File: config.mk
export PLATFORM = ihp-sg13g2
export DESIGN_NAME = pong_renderer
export DESIGN_NICKNAME = d
export VERILOG_FILES = /design/src/rtl/pong_renderer.sv
export SDC_FILE = /design/constraint.sdc
export NUM_CORES = 1
export LEC_CHECK = 0
export ABC_AREA = 1
export BUFFER_PORTS_ARGS = -buffer_cell sg13g2_buf_2
export CAP_MARGIN = 20
export CORE_ASPECT_RATIO = 2
export CORE_UTILIZATION = 40
export DETAILED_ROUTE_END_ITERATION = 8
export HOLD_SLACK_MARGIN = 0.05
export SETUP_SLACK_MARGIN = 0.5
export SYNTH_ARGS = -nofsm -noshare
export SYNTH_HDL_FRONTEND = slang
export SYNTH_SLANG_ARGS = --single-unit
File: constraint.sdc
create_clock -name clk -period 1.7 [get_ports clk]
set_input_delay 0.085 -clock clk [delete_from_list [all_inputs] [get_ports clk]]
set_output_delay 0.085 -clock clk [all_outputs]
set_load 0.005 [all_outputs]
File: src/rtl/pong_renderer.sv
// Pong game state (paddles, ball, scores, serve/play/game-over) and the RGB332 pixel stage
// that sits directly behind the 640x480 video timer. Game state advances once per frame.
module pong_renderer #(
  parameter int H_ACTIVE       = 640,
  parameter int V_ACTIVE       = 480,
  parameter int BALL_SIZE      = 8,
  parameter int BALL_SPEED     = 2,
  parameter int PADDLE_W       = 8,
  parameter int PADDLE_H       = 48,
  parameter int PADDLE_STEP    = 4,
  parameter int LEFT_PADDLE_X  = 16,
  parameter int RIGHT_PADDLE_X = 616,
  parameter int SERVE_FRAMES   = 60,
  parameter int WIN_SCORE      = 9
) (
  input  logic       clk,
  input  logic       rst_n,
  input  logic [9:0] xpos,
  input  logic [9:0] ypos,
  input  logic       hsync_in,
  input  logic       vsync_in,
  input  logic       btn_l_up,
  input  logic       btn_l_dn,
  input  logic       btn_r_up,
  input  logic       btn_r_dn,
  input  logic       btn_start,
  output logic       hsync_out,
  output logic       vsync_out,
  output logic [7:0] rgb,
  output logic [3:0] score_l,
  output logic [3:0] score_r
);

  typedef enum logic [1:0] {
    SERVE    = 2'd0,
    PLAY     = 2'd1,
    GAMEOVER = 2'd2
  } state_e;

  localparam int SC_W = (SERVE_FRAMES > 1) ? $clog2(SERVE_FRAMES) : 1;

  localparam logic [9:0] H_ACT      = 10'(H_ACTIVE);
  localparam logic [9:0] V_ACT      = 10'(V_ACTIVE);
  localparam logic [9:0] BALL_SZ    = 10'(BALL_SIZE);
  localparam logic [9:0] BALL_SPD   = 10'(BALL_SPEED);
  localparam logic [9:0] PAD_W      = 10'(PADDLE_W);
  localparam logic [9:0] PAD_H      = 10'(PADDLE_H);
  localparam logic [9:0] PAD_STEP   = 10'(PADDLE_STEP);
  localparam logic [9:0] LPAD_X     = 10'(LEFT_PADDLE_X);
  localparam logic [9:0] RPAD_X     = 10'(RIGHT_PADDLE_X);
  localparam logic [9:0] LEFT_FACE  = 10'(LEFT_PADDLE_X + PADDLE_W);
  localparam logic [9:0] RIGHT_FACE = 10'(RIGHT_PADDLE_X - BALL_SIZE);
  localparam logic [9:0] BY_MAX     = 10'(V_ACTIVE - BALL_SIZE);
  localparam logic [9:0] BY_TURN    = 10'(V_ACTIVE - BALL_SIZE - BALL_SPEED);
  localparam logic [9:0] BX_MISS    = 10'(H_ACTIVE - BALL_SIZE - BALL_SPEED);
  localparam logic [9:0] PAD_Y_MAX  = 10'(V_ACTIVE - PADDLE_H);
  localparam logic [9:0] PAD_Y0     = 10'((V_ACTIVE - PADDLE_H) / 2);
  localparam logic [9:0] BALL_X0    = 10'(H_ACTIVE / 2 - BALL_SIZE / 2);
  localparam logic [9:0] BALL_Y0    = 10'(V_ACTIVE / 2 - BALL_SIZE / 2);
  localparam logic [9:0] NET_X0     = 10'(H_ACTIVE / 2 - 2);
  localparam logic [9:0] NET_X1     = 10'(H_ACTIVE / 2 + 1);
  localparam logic [3:0] WIN        = 4'(WIN_SCORE);
  localparam logic [SC_W-1:0] SERVE_LAST = SC_W'(SERVE_FRAMES - 1);

  state_e          state_q, state_d;
  logic [9:0]      bx_q, bx_d, by_q, by_d;
  logic [9:0]      ly_q, ly_d, ry_q, ry_d;
  logic            dx_q, dx_d, dy_q, dy_d;   // 1 = moving toward larger coordinate
  logic [3:0]      score_l_q, score_l_d, score_r_q, score_r_d;
  logic [SC_W-1:0] serve_cnt_q, serve_cnt_d;
  logic [7:0]      rgb_q, rgb_d;

  logic       tick;
  logic [3:0] score_l_inc, score_r_inc;
  logic       in_ball, in_lpad, in_rpad, in_net;

  // Saturating paddle move; the bound check precedes the subtraction so y never wraps.
  function automatic logic [9:0] paddle_next(input logic [9:0] y, input logic up,
                                             input logic dn);
    logic [9:0] r;
    r = y;
    if (up && !dn) begin
      r = (y < PAD_STEP) ? '0 : y - PAD_STEP;
    end else if (dn && !up) begin
      r = (y > PAD_Y_MAX - PAD_STEP) ? PAD_Y_MAX : y + PAD_STEP;
    end
    return r;
  endfunction

  function automatic logic overlaps(input logic [9:0] ball_y, input logic [9:0] pad_y);
    return (ball_y + BALL_SZ > pad_y) && (ball_y < pad_y + PAD_H);
  endfunction

  assign tick        = (xpos == '0) && (ypos == V_ACT);
  assign score_l_inc = score_l_q + 4'd1;
  assign score_r_inc = score_r_q + 4'd1;

  assign hsync_out = hsync_in;
  assign vsync_out = vsync_in;
  assign rgb       = rgb_q;
  assign score_l   = score_l_q;
  assign score_r   = score_r_q;

  always_comb begin
    // NOTE: every next-state signal gets its hold value first so no path leaves it unassigned
    // (which would infer a latch).
    state_d     = state_q;
    bx_d        = bx_q;
    by_d        = by_q;
    dx_d        = dx_q;
    dy_d        = dy_q;
    ly_d        = ly_q;
    ry_d        = ry_q;
    score_l_d   = score_l_q;
    score_r_d   = score_r_q;
    serve_cnt_d = serve_cnt_q;

    if (tick) begin
      ly_d = paddle_next(ly_q, btn_l_up, btn_l_dn);
      ry_d = paddle_next(ry_q, btn_r_up, btn_r_dn);

      case (state_q)
        SERVE: begin
          bx_d = BALL_X0;
          by_d = BALL_Y0;
          if (serve_cnt_q == SERVE_LAST) begin
            serve_cnt_d = '0;
            state_d     = PLAY;
          end else begin
            serve_cnt_d = serve_cnt_q + SC_W'(1);
          end
        end

        PLAY: begin
          if (!dy_q && by_q <= BALL_SPD) begin
            by_d = '0;
            dy_d = 1'b1;
          end else if (dy_q && by_q >= BY_TURN) begin
            by_d = BY_MAX;
            dy_d = 1'b0;
          end else if (dy_q) begin
            by_d = by_q + BALL_SPD;
          end else begin
            by_d = by_q - BALL_SPD;
          end

          // Bounce windows are one step wide in front of each face, so a ball already
          // behind a face can never be caught by a paddle moving onto it.
          if (!dx_q && bx_q >= LEFT_FACE && bx_q < LEFT_FACE + BALL_SPD &&
              overlaps(by_q, ly_q)) begin
            bx_d = LEFT_FACE;
            dx_d = 1'b1;
          end else if (dx_q && bx_q <= RIGHT_FACE && bx_q > RIGHT_FACE - BALL_SPD &&
                       overlaps(by_q, ry_q)) begin
            bx_d = RIGHT_FACE;
            dx_d = 1'b0;
          end else if (!dx_q && bx_q <= BALL_SPD) begin
            score_r_d = score_r_inc;
            dx_d      = 1'b0;
            bx_d      = BALL_X0;
            by_d      = BALL_Y0;
            state_d   = (score_r_inc == WIN) ? GAMEOVER : SERVE;
          end else if (dx_q && bx_q >= BX_MISS) begin
            score_l_d = score_l_inc;
            dx_d      = 1'b1;
            bx_d      = BALL_X0;
            by_d      = BALL_Y0;
            state_d   = (score_l_inc == WIN) ? GAMEOVER : SERVE;
          end else if (dx_q) begin
            bx_d = bx_q + BALL_SPD;
          end else begin
            bx_d = bx_q - BALL_SPD;
          end
        end

        GAMEOVER: begin
          if (btn_start) begin
            score_l_d   = '0;
            score_r_d   = '0;
            bx_d        = BALL_X0;
            by_d        = BALL_Y0;
            serve_cnt_d = '0;
            state_d     = SERVE;
          end
        end

        default: state_d = SERVE;
      endcase
    end
  end

  assign in_ball = (state_q != GAMEOVER) &&
                   (xpos >= bx_q) && (xpos < bx_q + BALL_SZ) &&
                   (ypos >= by_q) && (ypos < by_q + BALL_SZ);
  assign in_lpad = (xpos >= LPAD_X) && (xpos < LPAD_X + PAD_W) &&
                   (ypos >= ly_q) && (ypos < ly_q + PAD_H);
  assign in_rpad = (xpos >= RPAD_X) && (xpos < RPAD_X + PAD_W) &&
                   (ypos >= ry_q) && (ypos < ry_q + PAD_H);
  assign in_net  = (xpos >= NET_X0) && (xpos <= NET_X1) && !ypos[3];

  always_comb begin
    rgb_d = 8'h00;
    if (xpos >= H_ACT || ypos >= V_ACT) begin
      rgb_d = 8'h00;
    end else if (in_ball) begin
      rgb_d = 8'hFF;
    end else if (in_lpad) begin
      rgb_d = 8'hE0;
    end else if (in_rpad) begin
      rgb_d = 8'h03;
    end else if (in_net) begin
      rgb_d = 8'h92;
    end
  end

  // NOTE: sequential state uses non-blocking assignments so every register samples
  // pre-edge values regardless of statement order.
  always_ff @(posedge clk or negedge rst_n) begin
    if (!rst_n) begin
      state_q     <= SERVE;
      bx_q        <= BALL_X0;
      by_q        <= BALL_Y0;
      dx_q        <= 1'b1;
      dy_q        <= 1'b1;
      ly_q        <= PAD_Y0;
      ry_q        <= PAD_Y0;
      score_l_q   <= '0;
      score_r_q   <= '0;
      serve_cnt_q <= '0;
      rgb_q       <= '0;
    end else begin
      state_q     <= state_d;
      bx_q        <= bx_d;
      by_q        <= by_d;
      dx_q        <= dx_d;
      dy_q        <= dy_d;
      ly_q        <= ly_d;
      ry_q        <= ry_d;
      score_l_q   <= score_l_d;
      score_r_q   <= score_r_d;
      serve_cnt_q <= serve_cnt_d;
      rgb_q       <= rgb_d;
    end
  end

endmodule

==> impl_metrics.ini, run 1 <==
[outcome]
status = finished, violations left
violations = fanout limit

[critical_path]
reg2reg_from = by_q[4]
rrSetupSlack_ps = 240
crit_chain = nand3_1, nand2b_1, xnor2_1, buf_1, a22oi_1, nand2_1, nand3_1, buf_2, nand3_1
critPathMaxFanout = 7
crit_cells = 9
path_common_cell = nand3_1
max_stage_delay_ps = 230
start_kind = flip-flop
reg2regPathDepth = 9
timing.rr.end = rgb[7]
cp.arrival_ps = 1630
critPathRequiredTime_ps = 1860
crit_buf_inv = 2
path_delay_family = simple AND/OR/NAND/NOR gates
critPathKind = reg -> reg
endpoint_kind = flip-flop
endpoint = rgb[7]
worst_path_max_delay_cell = dfrbpq_2
crit_start = by_q[4]

[final_layout]
num_antenna_cells = 0
fin_util = 0.516
multi_input_area_sq_mm = 0.00635
nets = 1136
fin_area_sq_mm = 0.0129
drive_above_1_share = 0.244
regArea_sq_mm = 0.00293
syn_to_final_growth_pct = 27.3
fillers = 1532

[synthesis]
synth.distinct_cells = 34
synth_xor_area_frac = 0.0502
ys.flop_type = dfrbpq_1
yosysSeqAreaShare = 0.286
synth_compound_area_frac = 0.178
synth-simple-area-share = 0.361
synthMuxAreaShare = 0.00179
synthCells = 903
synth_comb_area_leader = simple AND/OR/NAND/NOR gates
syn_nets = 932
netlist_area_sq_mm = 0.0101
synth_area_per_cell_sq_um = 11.2
yosys_register_bits = 59
yosysWarnings = 1

[cts]
htreeDepth = 4
cts_buffers = 17
clock_latency_ps = 300
cts_buffer_depth = 2
clk_pin_slew_ps = 30
tritoncts = done
cts-root-buf = buf_8
cts_sinks = 59

[die]
die_w_um = 147
num_rows = 59
tap_cells = 0
dieHeight_um = 260
die_area_sq_mm = 0.0383
start_util = 0.406
ios = 47
core_area_sq_mm = 0.0249

[timing]
worst_pin_slew_ps = 284
setup_violations = 0
hold_viol_final = 0
rsz0062_at_grt = yes
slew-limit-headroom = 0.887
layout_setup_ws_ps = 235
drv_fanout = 1
skew_ps = 4.59
drv_slew = 0
setup-tns-final_ps = 0
max_freq_ghz = 0.683
period_needed_ps = 1460
fin_crit_sh = 0.862

[detailed_routing]
routed_wl_um = 29300
wl_per_cell_um = 26.4
drt_iter0_markers = 683
postRouteAntennaNets = 0
num_vias = 7136
drc_errors = 0
drt-pass1-iter-count = 5
viasPerCell = 6.43

[placement]
place_area_sq_mm = 0.0106
pre_cts_ws_ps = 48.3
port_buffers = 42
gp_congestion = 0.495
dp_hpwl_um = 22500

[worst_hold_path]
holdPathStages = 3
hp-class = in -> reg

[grt]
grt_pass1_vias = 6380
gr-total-overflow = 0
grt_max_degree = 17
grt_pass1_wl_um = 44400
antenna_found_initial = 0
grt_use_total = 0.104

[pwr]
leakage_nw = 823
power_mw = 3.95
irDropWorstVdd_uv = 6130
powerDensity_mw_per_mm2 = 307

[run]
maxCapViolCount = 0
-- timing repair --
action,4_1_cts,5_1_grt
setup buffers,81,35
pin swaps,41,44
endpoints found under the setup margin,52,53
resized for setup,105,57
hold buffers,2,0
endpoints found under the hold margin,3,0
-- logic make-up (layout without fill, tap and decap cells) --
family	count (synthesis)	count (layout)
AND/OR/NAND/NOR	447	447
AO/OA/AOI/OAI	188	188
flip-flops	59	59
multiplexers	1	1
XOR/XNOR	35	35
buffers and inverters	173	380
-- Yosys cell counts, types with 2 or more instances --
master	number	area [sq um]
nand2_1	200	1450
nand2b_1	17	154
a21o_1	2	25.4
buf_1	20	145
nand2_2	5	54.4
nand4_1	11	120
buf_8	5	118
xnor2_1	33	479
a21oi_1	51	463
buf_4	9	131
nor2_1	96	697
nor4_1	9	98.0
dfrbpq_1	59	2890
buf_2	13	118
nand2b_2	2	29.0
nand3b_1	5	63.5
o21ai_1	89	807
inv_2	12	87.1
nor2_2	13	142
nor3_2	2	32.7
nand3_1	55	499
a22oi_1	44	477
nor2b_2	2	25.4
and2_1	2	18.1
nor3_1	16	145
inv_4	4	43.5
xor2_1	2	29.0
inv_1	110	599
nor2b_1	10	90.7
-- metal layers --
metal	share of wire	vias to the layer above	track usage	routed length, um
Metal2	0.55	3191	0.315	16100
Metal4	0.16	2	0.0214	4670
Metal5	0.00068	-	0	20
Metal3	0.29	534	0.104	8460
Metal1	-	3409	-	-
-- state kept, by name, indices dropped and copies added, names as in the netlist --
signal / cells
ry_q: 8
score_l: 4
bx_q: 9
ly_q: 8
score_r: 4
state_q: 2
rgb: 6
dy_q: 1
dx_q: 1
serve_cnt_q: 6
by_q: 10
-- power breakdown --
group | internal (mW) | switching (mW)
clock network | 1.41 | 0.573
logic | 0.0634 | 0.121
registers | 1.78 | 0.000394
-- worst min-delay path, stage by stage --
cell and delay, ps:
buf_2 90, nand4_1 110, nand2_1 70
-- layout make-up --
type / count / share of cell area
clock buffer: 17 / 0.0582
clock inverter: 5 / 0.00211
inverter: 126 / 0.0645
multi-input combinational: 671 / 0.493
sequential: 59 / 0.227
timing repair buffer: 232 / 0.155
-- how the worst min path moves through the flow --
| stage | startpoint | to | slack, ps |
|---|---|---|---|
| CTS | btn_l_dn | ly_q[9] | 90 |
| global placement | hsync_in | hsync_out | 170 |
| finish | xpos[8] | rgb[4] | 100 |
| detailed placement | hsync_in | hsync_out | 170 |
| floorplan | rst_n | bx_q[1] | 180 |
| global route | btn_l_dn | ly_q[9] | 100 |
-- stage by stage --
step	hold WS [ps]	instances
after floorplan	182	903
after global routing	104	1110
final	102	1110
after global placement	170	970
after detailed placement	170	970
after CTS	85.1	1075
-- cells in the final DEF, fill, tap and decap left out, types with 2 or more instances in the layout --
master / Yosys / layout
buf_8: 5 / 8
nor2_1: 96 / 72
nor3_1: 16 / 8
a21oi_1: 51 / 46
inv_2: 12 / 31
xor2_1: 2 / 2
a21o_1: 2 / 2
buf_16: 0 / 16
inv_4: 4 / 14
nor4_1: 9 / 4
nand3b_1: 5 / 5
nor3_2: 2 / 10
a22oi_1: 44 / 44
and2_1: 2 / 2
nand4_1: 11 / 11
nand2b_1: 17 / 16
o21ai_1: 89 / 89
nand2_2: 5 / 39
nand2_1: 200 / 166
buf_1: 20 / 150
nand2b_2: 2 / 3
buf_2: 13 / 65
buf_4: 9 / 8
dlygate4sd3_1: 0 / 2
dfrbpq_1: 59 / 37
inv_1: 110 / 85
xnor2_1: 33 / 33
a21oi_2: 1 / 6
dfrbpq_2: 0 / 22
nor4_2: 1 / 6
nand3_1: 55 / 55
nor2_2: 13 / 37
nor2b_2: 2 / 5
nor2b_1: 10 / 7
No activity file was read; power rests on OpenSTA's default activity.
==> run 2, diff against run 1 <==
--- a/config.mk
+++ b/config.mk
@@ -12,6 +12,7 @@
 export CORE_UTILIZATION = 40
 export DETAILED_ROUTE_END_ITERATION = 8
 export HOLD_SLACK_MARGIN = 0.05
+export PLACE_DENSITY_LB_ADDON = 0.05
 export SETUP_SLACK_MARGIN = 0.5
 export SYNTH_ARGS = -nofsm -noshare
 export SYNTH_HDL_FRONTEND = slang
==> run 2 against run 1 <==
Effect of this change:
- the flow still finishes with violations (fanout limit)
- clock power is essentially flat
- sequential power is essentially flat
- sequential share of layout area grew 0.12 points
- clock skew grew 1.1 ps
- wire length shrank 1.2%
- largest cell class unchanged
- combinational power is essentially flat
- die area is the same
- setup slack lost 7.2 ps
- critical endpoint unchanged
- first-iteration DRC count grew 11%
- clock-buffer cell count is the same
- cell area shrank 0.69%
==> impl_metrics.ini, run 2 (synthesis gave the netlist of run 1 again) <==
[die]
die_area_sq_mm = 0.0383
tap_cells = 0
ios = 47
die_w_um = 147
core_area_sq_mm = 0.0249
start_util = 0.406
dieHeight_um = 260
num_rows = 59

[timing]
hold_viol_final = 0
skew_ps = 5.73
rsz0062_at_grt = yes
slew-limit-headroom = 0.884
hold_slack_ps = 86.4
fin_crit_sh = 0.866
setup_violations = 0
worst_pin_slew_ps = 291
max_freq_ghz = 0.679
drv_fanout = 1
drv_slew = 0
period_needed_ps = 1470

[final_layout]
fin_util = 0.513
syn_to_final_growth_pct = 26.5
nets = 1130
layout_common_cells = 165 x nand2_1, 137 x buf_1, 90 x inv_1
fillers = 1585
top_register = by_q
stdcell_count = 1104
regArea_sq_mm = 0.00292
multi_input_area_sq_mm = 0.00628
fin_area_sq_mm = 0.0128
final_common_cell = nand2_1
num_antenna_cells = 0
drive_above_1_share = 0.236
reg_top3 = by_q (10), bx_q (9)
largest_register_ffs = 10

[cts]
htreeDepth = 4
clk_pin_slew_ps = 30
cts_buffers = 17
cts_sinks = 59
tritoncts = done
cts-root-buf = buf_8
cts_buffer_depth = 2
clock_latency_ps = 290

[critical_path]
timing.rr.end = rgb[7]
reg2regPathDepth = 15
crit_chain = buf_2, buf_8, nand2_2, xnor2_1, buf_2, buf_1, a22oi_1, nand2_1, nand2_2, nand2_2, nand2_2, nand2_2, nand3_1, buf_4, nand3_1
crit_start = by_q[4]
critPathRequiredTime_ps = 1870
cp.arrival_ps = 1640
critPathMaxFanout = 6
worst_path_max_delay_cell = dfrbpq_2
path_common_cell = nand2_2
endpoint_kind = flip-flop
rrSetupSlack_ps = 230
endpoint = rgb[7]
start_kind = flip-flop
reg2reg_from = by_q[4]
max_stage_delay_ps = 210
critPathKind = reg -> reg

[placement]
place_area_sq_mm = 0.0106
place_inst = 969
gp_congestion = 0.495
dp_hpwl_um = 22400
port_buffers = 42

[grt]
grt_pass1_vias = 6247
grt_max_degree = 17
grt_pass1_wl_um = 43500
gr-total-overflow = 0
grt_use_total = 0.101
antenna_found_initial = 0

[pwr]
internal_power_mw = 3.26
clockPowerShare = 0.502
leakage_nw = 819
swShare = 0.173
p_comb_frac = 0.047
power_frac_seq = 0.451
p_sw_mw = 0.684
powerDensity_mw_per_mm2 = 309
irDropWorstVdd_uv = 9070

[detailed_routing]
routed_wl_um = 28900
drt-pass1-iter-count = 6
viasPerCell = 6.40
drc_errors = 0
postRouteAntennaNets = 0
wl_per_cell_um = 26.2
drt_iter0_markers = 756
num_vias = 7067

[run]
maxCapViolCount = 0

[outcome]
status = finished, violations left
violations = fanout limit

[worst_hold_path]
hp-class = in -> reg
## run 2: cell types whose count changed in the layout (fill, tap and decap cells not counted), moves of 3 or more
cell	change
buf_2	+3
buf_4	+3
inv_1	+5
nor3_2	-4
nor3_1	+4
buf_1	-13
nor2_1	+4
dfrbpq_1	+3
dfrbpq_2	-3
nor2_2	-4
inv_2	-3
## run 2: cell type report
type | count | area share
inverter | 126 | 0.0637
timing repair buffer | 226 | 0.156
clock inverter | 5 | 0.00213
multi-input combinational | 671 | 0.491
sequential | 59 | 0.229
clock buffer | 17 | 0.0586
## run 2: worst max-delay path, delay by kind of cell, from the launching register on
kind	cells	cell delay (ps)
buffers and inverters	5	480
AND/OR/NAND/NOR	8	470
flip-flops	1	210
XOR/XNOR	1	100
AO/OA/AOI/OAI	1	100
## run 2: metal layers
layer,track usage,up-vias,routed length (um)
Metal5,0,-,33
Metal4,0.00937,2,3050
Metal3,0.112,424,9390
Metal2,0.305,3247,16400
Metal1,-,3394,-
## run 2: per-stage QoR
stage                     worst slack, ps  TNS, ps  power [mW]
after floorplan                       460        0        1.90
after global placement              -45.7     -110        1.96
after detailed placement            -36.4    -67.3        1.96
after CTS                             313        0        3.97
after global routing                  149        0        4.06
final                                 228        0        3.95
## run 2: power groups by stage
stage / clock [mW] / combinational, mW / sequential [mW]
floorplan: 0 / 0.103 / 1.79
global placement: 0 / 0.166 / 1.79
detailed placement: 0 / 0.167 / 1.79
CTS: 2.01 / 0.175 / 1.78
global route: 2.07 / 0.206 / 1.78
finish: 1.98 / 0.187 / 1.78
## run 2: worst min-delay path by stage
| stage | startpoint | endpoint | slack (ps) | cells past startpoint |
|---|---|---|---|---|
| floorplan | rst_n | bx_q[1] | 180 | 0 |
| global placement | vsync_in | vsync_out | 170 | 0 |
| detailed placement | vsync_in | vsync_out | 170 | 0 |
| CTS | btn_r_dn | ry_q[9] | 50 | 4 |
| global route | btn_r_dn | ry_q[9] | 100 | 4 |
| finish | btn_r_dn | ry_q[9] | 90 | 4 |
## run 2: what timing repair did
action / CTS / global route
resized for setup: 91 / 55
pin swaps: 39 / 46
endpoints found under the hold margin: 3 / 0
setup buffers: 65 / 46
setup endpoints to repair: 54 / 58
hold buffers: 2 / 0
==> run 3, diff against run 2 <==
==> constraint.sdc (replaced) <==
create_clock -name clk -period 1.4 [get_ports clk]
set_input_delay 0.07 -clock clk [delete_from_list [all_inputs] [get_ports clk]]
set_output_delay 0.07 -clock clk [all_outputs]
set_load 0.005 [all_outputs]
==> run 3 against run 2 <==
Effect of this change:
- the run ends with fanout limit, setup timing unresolved
- wire length is 2.4% higher
- highest routed layer unchanged
- via count grew 1.9%
- clock-buffer cell count is 10 higher
- first-iteration DRC count fell by 18%
- largest cell class unchanged
- critical endpoint is now dx_q
==> impl_metrics.ini, run 3 (synthesis gave the netlist of run 1 again) <==
[worst_hold_path]
hold_start = btn_r_dn
holdPathStages = 4
min_to = ry_q[9]
hp-class = in -> reg

[placement]
place_inst = 1044
port_buffers = 42
dp_hpwl_um = 23300
gp_congestion = 0.489

[critical_path]
critPathMaxFanout = 4
critPathKind = reg -> reg
max_stage_delay_ps = 210
endpoint_kind = flip-flop
crit_chain = buf_8, nand3_1, buf_1, nand2_1, nand2_2, buf_1, a22oi_1, nand2_1, nand2_1, a21oi_1, nor2_2, nand2_2, nand2_1, nand2_1
start_kind = flip-flop
timing.rr.end = dx_q
critPathRequiredTime_ps = 1570
worst_path_max_delay_cell = dfrbpq_2
path_common_cell = nand2_1
reg2reg_from = by_q[4]
cp.arrival_ps = 1600
rrSetupSlack_ps = -30
reg2regPathDepth = 14

[cts]
cts_sinks = 59
clk_pin_slew_ps = 30
clock_latency_ps = 300
cts-root-buf = buf_8
cts_buffers = 17
cts_buffer_depth = 2
tritoncts = done
htreeDepth = 4

[die]
core_area_sq_mm = 0.0249
num_rows = 59
start_util = 0.406
die_w_um = 147
tap_cells = 0
dieHeight_um = 260
ios = 47
die_area_sq_mm = 0.0383

[final_layout]
reg_top3 = by_q (10), bx_q (9)
layout_common_cells = 189 x buf_1, 163 x nand2_1, 89 x o21ai_1
stdcell_count = 1169
nets = 1185
top_register = by_q
largest_register_ffs = 10
drive_above_1_share = 0.267
syn_to_final_growth_pct = 35.3
num_antenna_cells = 0
final_common_cell = buf_1

[timing]
max_freq_ghz = 0.701
setup-tns-final_ps = -49.8
period_needed_ps = 1430
skew_ps = 25.7
drv_fanout = 1
fin_crit_sh = 1.02
rsz0062_at_grt = yes
hold_slack_ps = 84.8
drv_slew = 0
setup_violations = 3
layout_setup_ws_ps = -26.6
hold_viol_final = 0
slew-limit-headroom = 0.890
worst_pin_slew_ps = 276

[detailed_routing]
drt-pass1-iter-count = 5
wl_metal4_um = 3400
wl_per_cell_um = 25.3
drt_iter0_markers = 618
drc_errors = 0
highest_layer = Metal5
wl_metal3_um = 8960
num_vias = 7198
viasPerCell = 6.16
postRouteAntennaNets = 0
drt-metal2-wl_um = 17200
routed_wl_um = 29600

[outcome]
violations = fanout limit, setup timing
status = finished, violations left

[grt]
grt_pass1_wl_um = 44300
grt_max_degree = 17
grt_use_total = 0.104
antenna_found_initial = 0
gr-total-overflow = 0
grt_pass1_vias = 6359

[pwr]
leakage_nw = 788
powerDensity_mw_per_mm2 = 360
power_mw = 4.93
irDropWorstVdd_uv = 8800

[run]
maxCapViolCount = 0
==> run 3: power breakdown <==
part           total [mW]  internal [mW]  switching [mW]
registers            2.16           2.16        0.000416
logic               0.245          0.101           0.144
clock network        2.53           1.80           0.727
total                4.93           4.06           0.871
==> run 3: what timing repair did <==
item | 4_1_cts | 5_1_grt
gates resized for setup | 94 | 66
setup endpoints to repair | 59 | 59
hold buffers | 1 | 0
pin swaps | 48 | 55
hold endpoints to repair | 6 | 0
setup buffers | 60 | 32
==> run 3: layout make-up <==
class                   instances  area, sq um
inverters                     126          875
fillers                      1484        11300
multi-input cells             671         6420
repair buffers                281         2620
clock inverters                 5         27.2
clock buffers                  27          822
flip-flops and latches         59         2920
==> run 3: critical path: cells and delay by family (launching register included) <==
kind                   cells  cell delay [ps]
AND/OR/NAND/NOR            9              630
flip-flops                 1              210
AO/OA/AOI/OAI              2              160
buffers and inverters      3              290
==> run 3: how the worst max path moves through the flow <==
stage                 start         end  slack, ps
floorplan           bx_q[3]      rgb[7]        170
global placement    xpos[8]     by_q[1]        -80
detailed placement  ypos[5]  score_r[2]        -70
CTS                 ly_q[5]        dx_q      -0.04
global route        ly_q[5]     bx_q[1]       -190
finish              by_q[4]        dx_q        -30
==> run 3: metrics by stage <==
stage / area (sq um) / util / worst slack [ps]
2_1_floorplan: 10600 / - / 166
3_3_place_gp: 11400 / 0.457 / -76.2
3_5_place_dp: 11400 / 0.457 / -69.1
4_1_cts: 13100 / 0.525 / -0.0387
5_1_grt: 13700 / 0.549 / -190
6_report: 13700 / 0.549 / -26.6
==> run 3: routing by layer <==
layer | global-route usage | up-vias
Metal1 | - | 3507
Metal2 | 0.320 | 3251
Metal5 | 0 | -
Metal4 | 0.0102 | 2
Metal3 | 0.109 | 438
